==> src/rtl/fft_seq_pkg.sv <==
// Shared types and helpers for the mic-to-histogram frame sequencer.
package fft_seq_pkg;

  typedef enum logic [2:0] {FILL, LOAD, START, WAIT, PUBLISH} state_t;

  localparam int N_POINTS_DEF = 16;
  localparam int IDX_W        = $clog2(N_POINTS_DEF);

  // Right-shift a magnitude and clamp it to the largest bin_w-bit value.
  function automatic logic [31:0] sat_scale(input logic [31:0] mag, input int shift,
                                            input int bin_w);
    logic [31:0] s;
    logic [31:0] lim;
    s   = mag >> shift;
    lim = (32'd1 << bin_w) - 32'd1;
    return (s > lim) ? lim : s;
  endfunction

endpackage

==> src/rtl/fft_frame_buf.sv <==
// Frame sample store: one write port for capture, one combinational read port for streaming.
module fft_frame_buf #(
  parameter int DEPTH = 16,
  parameter int W     = 16,
  parameter int AW    = $clog2(DEPTH)
) (
  input  logic          clk,
  input  logic          we,
  input  logic [AW-1:0] waddr,
  input  logic [W-1:0]  wdata,
  input  logic [AW-1:0] raddr,
  output logic [W-1:0]  rdata
);

  logic [W-1:0] mem [DEPTH];

  always_ff @(posedge clk) begin
    if (we) mem[waddr] <= wdata;
  end

  assign rdata = mem[raddr];

endmodule

==> src/rtl/fft_frame_sequencer.sv <==
// Frame controller: capture mic samples, feed the FFT engine, collect scaled magnitudes,
// and hand the finished histogram to the display side.
module fft_frame_sequencer
  import fft_seq_pkg::*;
#(
  parameter int N_POINTS = 16,
  parameter int SAMPLE_W = 16,
  parameter int DATA_W   = 32,
  parameter int MAG_W    = 18,
  parameter int SHIFT    = 8,
  parameter int BIN_W    = 10,
  parameter int TIMEOUT  = 1024
) (
  input  logic                        clk,
  input  logic                        reset,
  input  logic                        mic_valid,
  input  logic [SAMPLE_W-1:0]         mic_sample,
  output logic                        fft_ld_valid,
  output logic [$clog2(N_POINTS)-1:0] fft_ld_idx,
  output logic [DATA_W-1:0]           fft_ld_data,
  output logic                        fft_start,
  input  logic                        fft_done,
  input  logic                        fft_mag_valid,
  input  logic [$clog2(N_POINTS)-1:0] fft_mag_idx,
  input  logic [MAG_W-1:0]            fft_mag,
  output logic                        hist_valid,
  input  logic                        hist_ready,
  output logic [N_POINTS*BIN_W-1:0]   hist_bins,
  output logic [15:0]                 drop_cnt,
  output logic                        err_timeout
);

  localparam int AW   = $clog2(N_POINTS);
  localparam int TO_W = $clog2(TIMEOUT);

  state_t              state, state_nxt;
  logic [AW-1:0]       wr_ptr, ld_idx;
  logic [TO_W-1:0]     tcnt;
  logic [N_POINTS-1:0] mask, mask_nxt;
  logic                done_seen, done_nxt;
  logic                publish;
  logic [BIN_W-1:0]    shadow [N_POINTS];
  logic [BIN_W-1:0]    mag_bin;
  logic [SAMPLE_W-1:0] rd_sample;
  logic                buf_we;

  assign buf_we  = (state == FILL) && mic_valid;
  assign mag_bin = BIN_W'(sat_scale(32'(fft_mag), SHIFT, BIN_W));

  fft_frame_buf #(.DEPTH(N_POINTS), .W(SAMPLE_W)) u_buf (
    .clk   (clk),
    .we    (buf_we),
    .waddr (wr_ptr),
    .wdata (mic_sample),
    .raddr (ld_idx),
    .rdata (rd_sample)
  );

  assign fft_ld_idx  = fft_ld_valid ? ld_idx : '0;
  assign fft_ld_data = fft_ld_valid ? DATA_W'(signed'(rd_sample)) : '0;

  always_comb begin
    state_nxt    = state;
    mask_nxt     = mask;
    done_nxt     = done_seen;
    publish      = 1'b0;
    fft_ld_valid = 1'b0;
    fft_start    = 1'b0;
    hist_valid   = 1'b0;
    err_timeout  = 1'b0;
    case (state)
      FILL:  if (mic_valid && wr_ptr == AW'(N_POINTS-1)) state_nxt = LOAD;
      LOAD: begin
        fft_ld_valid = 1'b1;
        if (ld_idx == AW'(N_POINTS-1)) state_nxt = START;
      end
      START: begin
        fft_start = 1'b1;
        state_nxt = WAIT;
      end
      WAIT: begin
        // Look at this cycle's magnitude and done so publishing costs no extra cycle.
        if (fft_mag_valid) mask_nxt = mask | (N_POINTS'(1) << fft_mag_idx);
        done_nxt = done_seen | fft_done;
        if (done_nxt && (&mask_nxt)) begin
          publish   = 1'b1;
          state_nxt = PUBLISH;
        end else if (tcnt == TO_W'(TIMEOUT-1)) begin
          err_timeout = 1'b1;
          state_nxt   = FILL;
        end
      end
      PUBLISH: begin
        hist_valid = 1'b1;
        if (hist_ready) state_nxt = FILL;
      end
      default: state_nxt = FILL;
    endcase
  end

  always_ff @(posedge clk) begin
    if (reset) begin
      state     <= FILL;
      wr_ptr    <= '0;
      ld_idx    <= '0;
      tcnt      <= '0;
      mask      <= '0;
      done_seen <= 1'b0;
      hist_bins <= '0;
      drop_cnt  <= '0;
    end else begin
      state     <= state_nxt;
      mask      <= mask_nxt;
      done_seen <= done_nxt;
      if (buf_we) wr_ptr <= wr_ptr + 1'b1;
      if (state == LOAD) ld_idx <= ld_idx + 1'b1;
      if (state == WAIT) tcnt <= tcnt + 1'b1;
      if (state == START) begin
        tcnt      <= '0;
        mask      <= '0;
        done_seen <= 1'b0;
      end
      if (publish) begin
        for (int k = 0; k < N_POINTS; k++)
          hist_bins[k*BIN_W +: BIN_W] <= (fft_mag_valid && fft_mag_idx == AW'(k)) ? mag_bin
                                                                                   : shadow[k];
      end
      if (mic_valid && state != FILL && drop_cnt != 16'hFFFF) drop_cnt <= drop_cnt + 1'b1;
    end
  end

  // Bins are only published once every index has been written, so no reset is needed.
  always_ff @(posedge clk) begin
    if (state == WAIT && fft_mag_valid) shadow[fft_mag_idx] <= mag_bin;
  end

endmodule
==> config.mk <==
export PLATFORM = ihp-sg13g2
export DESIGN_NAME = fft_frame_sequencer
export DESIGN_NICKNAME = d
export VERILOG_FILES = /design/src/rtl/fft_seq_pkg.sv /design/src/rtl/fft_frame_buf.sv /design/src/rtl/fft_frame_sequencer.sv
export SDC_FILE = /design/constraint.sdc
export NUM_CORES = 1
export LEC_CHECK = 0
export ABC_AREA = 1
export BUFFER_PORTS_ARGS = -buffer_cell sg13g2_buf_2
export CAP_MARGIN = 10
export CORE_ASPECT_RATIO = 0.75
export CORE_MARGIN = 20
export CORE_UTILIZATION = 40
export CTS_CLUSTER_SIZE = 7
export DETAILED_ROUTE_END_ITERATION = 16
export MAX_ROUTING_LAYER = Metal4
export PLACE_DENSITY_LB_ADDON = 0.15
export REMOVE_ABC_BUFFERS = 1
export SLEW_MARGIN = 20
export SYNTH_ARGS = -nofsm -noshare
export SYNTH_HDL_FRONTEND = slang
export SYNTH_SLANG_ARGS = --single-unit
==> constraint.sdc <==
create_clock -name clk -period 2.3 [get_ports clk]
set_clock_uncertainty 0.05 [all_clocks]
set_input_delay 0.575 -clock clk [delete_from_list [all_inputs] [get_ports clk]]
set_output_delay 0.575 -clock clk [all_outputs]
set_load 0.05 [all_outputs]
==> results_dict.tcl, run 1 <==
set metrics [dict create \
    maxCapViolations 0 \
    num-fill-cells 7450 \
    synth-seq-cells 634 \
    vias 22900 \
    p_int_mw 23.0 \
    design_area_sq_um 67400 \
    violations "max-fanout violations" \
    synth_flop_cell "dfrbpq_1" \
    synthDistinctLibCells 31 \
    min_period_ps 2280 \
    initial_core_util_pct 40.7 \
    timing.final.crit_share_pct 99.2 \
    ant_nets 0 \
    drv_fanout 1 \
    cp-end-kind "output port" \
    grt_first_pass_wirelength_mm 166 \
    numCtsBuffers 108 \
    cts_tree "built" \
    power_mw 27.1 \
    dieArea_sq_um 163000 \
    synth_warnings 1 \
    cp_top_family "simple AND/OR/NAND/NOR gates" \
    die_y_um 355 \
    switching_share_pct 15.3 \
    vias_per_cell 5.19 \
    place.gp.congestion 0.610 \
    port_buffers 251 \
    taps 0 \
    final_cell_mix "tiehi (634), dfrbpq_1 (631), o21ai_1 (448), nor2_1 (365), nand2_1 (315)" \
    setup_viol 0 \
    antenna_cells 0 \
    crit_chain "buf_16, inv_8, nand2_2, buf_8, buf_1, nor4_2, nor2_1, nor4_2, nand3_1, nand2_1, nor2_2, buf_8" \
    grt_pass1_vias 23900 \
    routed_wl_mm 110 \
    clk_latency_ps 340 \
    hold_violations 0 \
    avgSynthCellArea_sq_um 16.4 \
    root_buffer "buf_16" \
    grt-ovfl-total 0 \
    cts_max_level 4 \
    fp.dieW_um 460 \
    path_class "input pin to output port" \
    critPathSlowestCell "nor4_2" \
    worstSetupStartpointType "input pin" \
    cp_data_required_time_ps 1670 \
    postPlaceCellArea_sq_um 61000 \
    ir_drop_mv 7.11 \
    drc 0 \
    num_io_pins 260 \
    worst_slew_pin_slew_ps 440 \
    rsz0062_at_grt "true" \
    layout.nets 4452 \
    leakagePower_nw 4300 \
    syn-cell-area_sq_um 53000 \
    synth-seq-area-share_pct 58.6 \
    wl_per_cell_um 24.9 \
    hold_class "flip-flop to flip-flop" \
    area_growth_syn_to_layout_pct 27.2 \
    mostFrequentLayoutCell "tiehi" \
    p_switching_mw 4.13 \
    p_comb_share_pct 3.3 \
    clockBufferDepth 3 \
    first_iter_violations 839 \
    grt.total_usage_pct 11.9 \
    core_area_sq_um 130000 \
    arrival_ps 1660 \
    max_stage_delay_ps 150 \
    pwr-share-clk_pct 39.2 \
    clkTransAtPathRegs_ps 20 \
    tns_ps 0 \
    finalMaxSlewViolations 0 \
    fp-row-count 82 \
    wl_metal4_mm 1.59 \
    drive_gt1_share_pct 14.1 \
    top_layer_used "Metal4" \
    netlist_instances 3230 \
    dpl.hpwl_mm 83.5 \
    p_seq_share_pct 57.5 \
    grt_max_degree 17 \
    worst-path-buf-inv 5 \
    crit_fanout 5 \
    wl_metal3_mm 53.9 \
    p_per_area_nw_per_um2 402 \
    drt-pass1-iter-count 5 \
    cts.sinks 634 \
    fmax_ghz 0.438 \
    max_slew_margin_pct 82.5 \
    status "finished with violations" \
    grt_antenna_before_repair 0 \
    route.layer.metal2.wl_mm 54.5 \
]
-- per-layer routing --
layer   global-route usage [%]  up-vias
Metal4                   0.172        0
Metal2                    18.8    10100
Metal5                       -        -
Metal1                       -    12600
Metal3                    15.8      202
-- power by group through the flow --
stage / clock network, mW / registers [mW] / logic, mW
finish: 10.6 / 15.6 / 0.890
global route: 11.2 / 15.6 / 1.02
CTS: 10.8 / 15.6 / 0.864
detailed placement: 0 / 15.7 / 0.849
global placement: 0 / 15.7 / 0.836
floorplan: 0 / 15.7 / 0.649
-- cell usage after synthesis (all sizes together), types with 3 or more instances --
| cell | instances | area (sq um) |
|---|---|---|
| a21oi | 244 | 2280 |
| a221oi | 3 | 43.5 |
| buf | 273 | 2840 |
| dfrbpq | 634 | 31100 |
| inv | 277 | 1530 |
| nand2 | 326 | 2400 |
| nand2b | 209 | 1900 |
| nand3 | 205 | 1860 |
| nor2 | 374 | 2740 |
| nor2b | 173 | 1580 |
| nor3 | 34 | 352 |
| nor4 | 17 | 185 |
| o21ai | 448 | 4060 |
| xnor2 | 5 | 72.6 |
-- repair_timing --
| item | CTS | global route |
|---|---|---|
| resized for setup | 85 | 84 |
| setup buffers | 2 | 23 |
| pin swaps | 6 | 29 |
| endpoints found under the setup margin | 33 | 35 |
| hold buffers | 0 | 0 |
-- worst paths after layout --
check	startpoint	cells past startpoint	to	slack (ps)
max	fft_mag_idx[3]	12	err_timeout	20
min	u_buf.mem[12][12]$_DFFE_PP_	2	u_buf.mem[12][12]$_DFFE_PP_	230
max reg2reg	drop_cnt[1]$_SDFFE_PP0P_	10	drop_cnt[3]$_SDFFE_PP0P_	410
min reg2reg	u_buf.mem[12][12]$_DFFE_PP_	2	u_buf.mem[12][12]$_DFFE_PP_	230
-- worst register-to-register path: cells and delay by family (launching register included) --
family | cells | stage delay [ps]
simple gates | 8 | 1200
flops | 1 | 220
buf+inv | 1 | 200
compound gates | 1 | 100
-- area by class of cell --
type | instances | area, sq um | share of cell area (%)
tie cells | 634 | 4600 | 6.83
multi-input cells | 2045 | 17900 | 26.5
flip-flops and latches | 634 | 31100 | 46.1
clock buffers | 114 | 5150 | 7.64
inverters | 277 | 1570 | 2.33
repair buffers | 708 | 7150 | 10.6
-- sequential cells by signal, indices dropped and copies added, names as in the netlist, named ones only --
register	flops
state	3
wr_ptr	4
hist_bins	160
drop_cnt	16
ld_idx	4
done_seen	1
mask	16
shadow	160
tcnt	10
u_buf.mem	256
-- through the flow --
step	hold slack [ps]	setup slack, ps	std cells	util (%)
global placement	225	-148	4273	46.9
finish	233	17.7	4412	51.8
floorplan	210	-6700	3590	-
CTS	236	-1.15	4389	51.1
detailed placement	229	-148	4273	46.9
global route	248	-72.6	4412	51.8
-- cells by family after synthesis --
| family | count (synthesis) | synth area share (%) |
|---|---|---|
| AND/OR/NAND/NOR | 1345 | 20.9 |
| AO/OA/AOI/OAI | 695 | 12.1 |
| flip-flops | 634 | 58.6 |
| buffers and inverters | 550 | 8.24 |
| XOR/XNOR | 5 | 0.137 |
| other | 1 | 0.0137 |
Power figures use the tool's default switching activity.
==> inputs of run 2 (changes only) <==
--- a/constraint.sdc
+++ b/constraint.sdc
@@ -4,2 +4,2 @@
 set_output_delay 0.575 -clock clk [all_outputs]
-set_load 0.05 [all_outputs]
+set_load 0.005 [all_outputs]
==> run 2 against run 1 <==
- the flow still finishes with violations (max-fanout violations)
- final cell count shrank 0.41%
- critical path type unchanged
- register-to-register slack worse by 80 ps
- critical path depth increased by 1
- sequential share of layout area increased by 0.42 points
- combinational power decreased by 0.6%
- design area decreased by 0.90%
- setup slack better by 4.1 ps
- hold slack worse by 3.3 ps
- global-route usage fell by 0.18 points
- non-clock buffer count down 18
- clock-buffer cell count unchanged
==> results_dict.tcl, run 2 (synthesis results as in run 1) <==
set metrics [dict create \
    critPathSlowestCell "buf_2" \
    final_cell_mix "tiehi (634), dfrbpq_1 (632), o21ai_1 (448), nor2_1 (367), buf_2 (327)" \
    clockBufferDepth 3 \
    fp.dieW_um 460 \
    cts_hold_buf 0 \
    min_period_ps 2280 \
    ir_drop_mv 8.23 \
    status "finished with violations" \
    cp-end-kind "output port" \
    antenna_cells 0 \
    port_buffers 251 \
    vias 22700 \
    clkTransAtPathRegs_ps 20 \
    cts_tree "built" \
    grt_max_degree 17 \
    grt.total_usage_pct 11.7 \
    vias_per_cell 5.17 \
    hold_depth 2 \
    grt_first_pass_wirelength_mm 164 \
    post-route-util_pct 51.3 \
    num_io_pins 260 \
    hold_violations 0 \
    dpl.hpwl_mm 83.4 \
    leakagePower_nw 4330 \
    cpMostUsedCell "buf_2" \
    initial_core_util_pct 40.7 \
    clk_latency_ps 350 \
    mostFrequentLayoutCell "tiehi" \
    layout.nets 4434 \
    p_per_area_nw_per_um2 405 \
    ant_nets 0 \
    num-fill-cells 7511 \
    finalMaxSlewViolations 0 \
    worstSetupStartpointType "input pin" \
    route.layer.metal2.wl_mm 53.5 \
    pre_cts_slack_ps -217 \
    top_regs "u_buf.mem x256, hist_bins x160, shadow x160" \
    cts_max_level 4 \
    crit_fanout 5 \
    core_area_sq_um 130000 \
    timing.final.crit_share_pct 99.1 \
    drc 0 \
    numCtsBuffers 108 \
    wl_per_cell_um 24.8 \
    tns_ps 0 \
    maxCapViolations 0 \
    cp_data_required_time_ps 1670 \
    rsz0062_at_grt "true" \
    wl_metal4_mm 1.56 \
    cts.sinks 634 \
    routed_wl_mm 109 \
    die_y_um 355 \
    fp-row-count 82 \
    fmax_ghz 0.439 \
    layout_setup_ws_ps 21.8 \
    wl_metal3_mm 53.8 \
    grt_antenna_before_repair 0 \
    root_buffer "buf_16" \
    worst_slew_pin_slew_ps 465 \
    grt-ovfl-total 0 \
    hold_class "flip-flop to flip-flop" \
    drive_gt1_share_pct 13.8 \
    reg2regPathDepth 10 \
    taps 0 \
    grt_pass1_vias 24000 \
    max_slew_margin_pct 81.5 \
    violations "max-fanout violations" \
    first_iter_violations 740 \
    drv_fanout 1 \
    max_stage_delay_ps 150 \
    place.gp.congestion 0.612 \
    path_class "input pin to output port" \
    drt-pass1-iter-count 5 \
    area_growth_syn_to_layout_pct 26.1 \
    setup_viol 0 \
    dieArea_sq_um 163000 \
    largest_register "u_buf.mem" \
    crit_chain "buf_2, inv_1, nand2_1, buf_2, nor4_2, nor2_1, inv_1, o21ai_1, nor3_2, nand3_1, nand2_1, nor2_1, buf_2" \
    largest_register_ffs 256 \
    power_mw 27.1 \
    arrival_ps 1650 \
]
-- run 2: critical path, delay by kind of cell --
| family | cells | cell delay (ps) |
|---|---|---|
| buf+inv | 5 | 390 |
| simple gates | 7 | 610 |
| compound gates | 1 | 70 |
-- run 2: path summary, 6_finish.rpt --
path,slack (ps),start,to
worst min-delay path,230,done_seen$_SDFFE_PP0P_,done_seen$_SDFFE_PP0P_
worst min register to register,230,done_seen$_SDFFE_PP0P_,done_seen$_SDFFE_PP0P_
worst max register to register,330,state[2]$_SDFFE_PP0P_,u_buf.mem[0][5]$_DFFE_PP_
worst max-delay path,20,fft_mag_idx[3],err_timeout
-- run 2: report_power, final --
part           internal [mW]  total, mW  switching, mW
logic                  0.333      0.885          0.551
clock network           7.15       10.6           3.46
registers               15.5       15.6          0.120
total                   22.9       27.1           4.13
-- run 2: timing repair --
action / CTS / global route
gates cloned: 0 / 0
resized for setup: 49 / 78
pin swaps: 5 / 24
setup endpoints to repair: 37 / 44
setup buffers: 2 / 4
-- run 2: layout make-up --
class                           instances  area [sq um]  share of cell area, %
Tie cell                              634          4600                   6.89
Multi-Input combinational cell       2045         17800                   26.6
Timing Repair Buffer                  690          6690                   10.0
Clock buffer                          114          5150                   7.71
Sequential cell                       634         31100                   46.5
Inverter                              277          1540                   2.31
-- run 2: through the flow --
stage / std cells / instance area, sq um / hold WS [ps]
after floorplan: 3590 / 54700 / 210
after global placement: 4271 / 60900 / 225
after detailed placement: 4274 / 60900 / 226
after CTS: 4390 / 66300 / 233
after global routing: 4394 / 66800 / 243
final: 4394 / 66800 / 229
-- run 2: layer usage --
metal / vias to the layer above / track usage, % / part of all wire [%]
Metal1: 12600 / - / -
Metal2: 9936 / 18.3 / 49
Metal3: 219 / 15.8 / 49
Metal4: 0 / 0.0177 / 1.4
Metal5: - / - / 0
==> inputs of run 3 (changes only) <==
- BUFFER_PORTS_ARGS: -buffer_cell sg13g2_buf_2 -> -buffer_cell sg13g2_buf_4
==> run 3 against run 2 <==
- the run still ends with max-fanout violations unresolved
- combinational power is 1% higher
- setup slack better by 3.1 ps
- non-clock buffer count is 13 lower
- total power is 0.13% higher
- highest routed layer unchanged
- fmax is 0.14% higher
- clock power hardly changed
- first-iteration DRC count is 5.1% higher
- largest power group unchanged
==> results_dict.tcl, run 3 (synthesis results as in run 1) <==
set metrics [dict create \
    status "finished with violations" \
    violations "max-fanout violations" \
    num-fill-cells 7413 \
    path_class "input pin to output port" \
    worst-path-buf-inv 4 \
    grt-ovfl-total 0 \
    routed_wl_mm 109 \
    cts_tree "built" \
    place.gp.congestion 0.611 \
    port_buffers 251 \
    pwr-share-clk_pct 39.2 \
    wl_per_cell_um 24.9 \
    cts_hold_buf 0 \
    tns_ps 0 \
    reg2regPathDepth 10 \
    p_comb_share_pct 3.3 \
    cp-end-kind "output port" \
    p_per_area_nw_per_um2 401 \
    drive_gt1_share_pct 13.5 \
    p_switching_mw 4.16 \
    crit_chain "buf_4, inv_1, nand2_2, buf_1, nor4_1, nor2_1, nor4_1, nand3_1, nand2_1, nor2_1, buf_4" \
    wl_metal4_mm 1.11 \
    rsz0062_at_grt "true" \
    cts.sinks 634 \
    layout_setup_ws_ps 24.9 \
    maxCapViolations 0 \
    drc 0 \
    layout.nets 4421 \
    cp_top_family "simple AND/OR/NAND/NOR gates" \
    top_regs "u_buf.mem x256, hist_bins x160, shadow x160" \
    timing.final.crit_share_pct 98.9 \
    antenna_cells 0 \
    leakagePower_nw 4310 \
    clockBufferDepth 3 \
    min_period_ps 2280 \
    cts_max_level 4 \
    numCtsBuffers 108 \
    ir_drop_mv 11.9 \
    fp-row-count 82 \
    max_stage_delay_ps 220 \
    mostFrequentLayoutCell "tiehi" \
    max_slew_margin_pct 80.2 \
    vias 22600 \
    hold_class "flip-flop to flip-flop" \
    drv_fanout 1 \
    core_area_sq_um 130000 \
    wl_metal3_mm 54.3 \
    worstSetupStartpointType "input pin" \
    setup_viol 0 \
    crit_fanout 4 \
    initial_core_util_pct 40.7 \
    cp_data_required_time_ps 1670 \
    root_buffer "buf_16" \
    switching_share_pct 15.3 \
    dieArea_sq_um 163000 \
    dp.cells 4263 \
    largest_register "u_buf.mem" \
    critPathSlowestCell "nor4_1" \
    hold_depth 2 \
    grt_antenna_before_repair 0 \
    largest_register_ffs 256 \
    hold_violations 0 \
    vias_per_cell 5.15 \
    grt_pass1_vias 23800 \
    fp.dieW_um 460 \
    area_growth_syn_to_layout_pct 27.7 \
    die_y_um 355 \
    ant_nets 0 \
    first_iter_violations 778 \
    clk_latency_ps 360 \
    worst_slew_pin_slew_ps 498 \
    p_seq_share_pct 57.5 \
    fmax_ghz 0.440 \
    taps 0 \
    grt_max_degree 17 \
    drt-pass1-iter-count 5 \
    dpl.hpwl_mm 83.6 \
    clkTransAtPathRegs_ps 20 \
    pre_cts_slack_ps -200 \
    crit_cells 11 \
    p_int_mw 23.0 \
    finalMaxSlewViolations 0 \
    fin_cells 4381 \
    route.layer.metal2.wl_mm 53.7 \
    grt.total_usage_pct 11.8 \
    power_mw 27.1 \
    num_io_pins 260 \
    arrival_ps 1650 \
    final_cell_mix "tiehi (634), dfrbpq_1 (633), o21ai_1 (448), nor2_1 (366), nand2_1 (316)" \
    grt_first_pass_wirelength_mm 165 \
]
[run 3: changes by cell type in the layout (fill, tap and decap cells not counted), sizes merged]
cell / before / now
buf: 804 / 791
[run 3: through the flow]
stage | util [%] | hold slack [ps] | cell area (sq um)
final | 52.0 | 231 | 67700
after global routing | 52.0 | 244 | 67700
after CTS | 51.8 | 237 | 67400
after global placement | 47.7 | 224 | 62100
after floorplan | - | 210 | 54700
after detailed placement | 47.7 | 229 | 62100
[run 3: repair_timing]
item / CTS / global route
endpoints found under the setup margin: 36 / 28
gates resized for setup: 33 / 50
cloned: 0 / 0
pin swaps: 1 / 8
setup buffers: 2 / 2
[run 3: final cells by class]
cell class | count | area (sq um) | share of cell area, %
clock buffer | 114 | 5150 | 7.61
sequential | 634 | 31100 | 45.9
timing repair buffer | 677 | 7570 | 11.2
inverter | 277 | 1540 | 2.28
tie | 634 | 4600 | 6.80
multi-input combinational | 2045 | 17700 | 26.2
[run 3: worst reg2reg max path: cells and delay by family (launching register included)]
family                 cells  stage delay, ps
flip-flops                 1             190
AND/OR/NAND/NOR            5             970
AO/OA/AOI/OAI              1             120
buffers and inverters      4             500
[run 3: power by group through the flow]
stage	sequential, mW	combinational, mW	clock (mW)
detailed placement	15.7	0.870	0
global route	15.6	1.03	11.2
global placement	15.7	0.860	0
finish	15.6	0.896	10.6
CTS	15.6	0.880	10.8
floorplan	15.7	0.649	0
[run 3: final timing paths]
path | start | to | slack (ps)
worst max-delay path | fft_mag_idx[3] | err_timeout | 20
worst min-delay path | done_seen$_SDFFE_PP0P_ | done_seen$_SDFFE_PP0P_ | 230
worst max register to register | state[2]$_SDFFE_PP0P_ | u_buf.mem[12][10]$_DFFE_PP_ | 360
worst min register to register | done_seen$_SDFFE_PP0P_ | done_seen$_SDFFE_PP0P_ | 230
[run 3: metal layers]
metal	global-route usage (%)	vias to the layer above	share of wire [%]
Metal3	16.0	158	50
Metal5	-	-	0
Metal4	0.0455	0	1.0
Metal2	18.4	9849	49
Metal1	-	12500	-
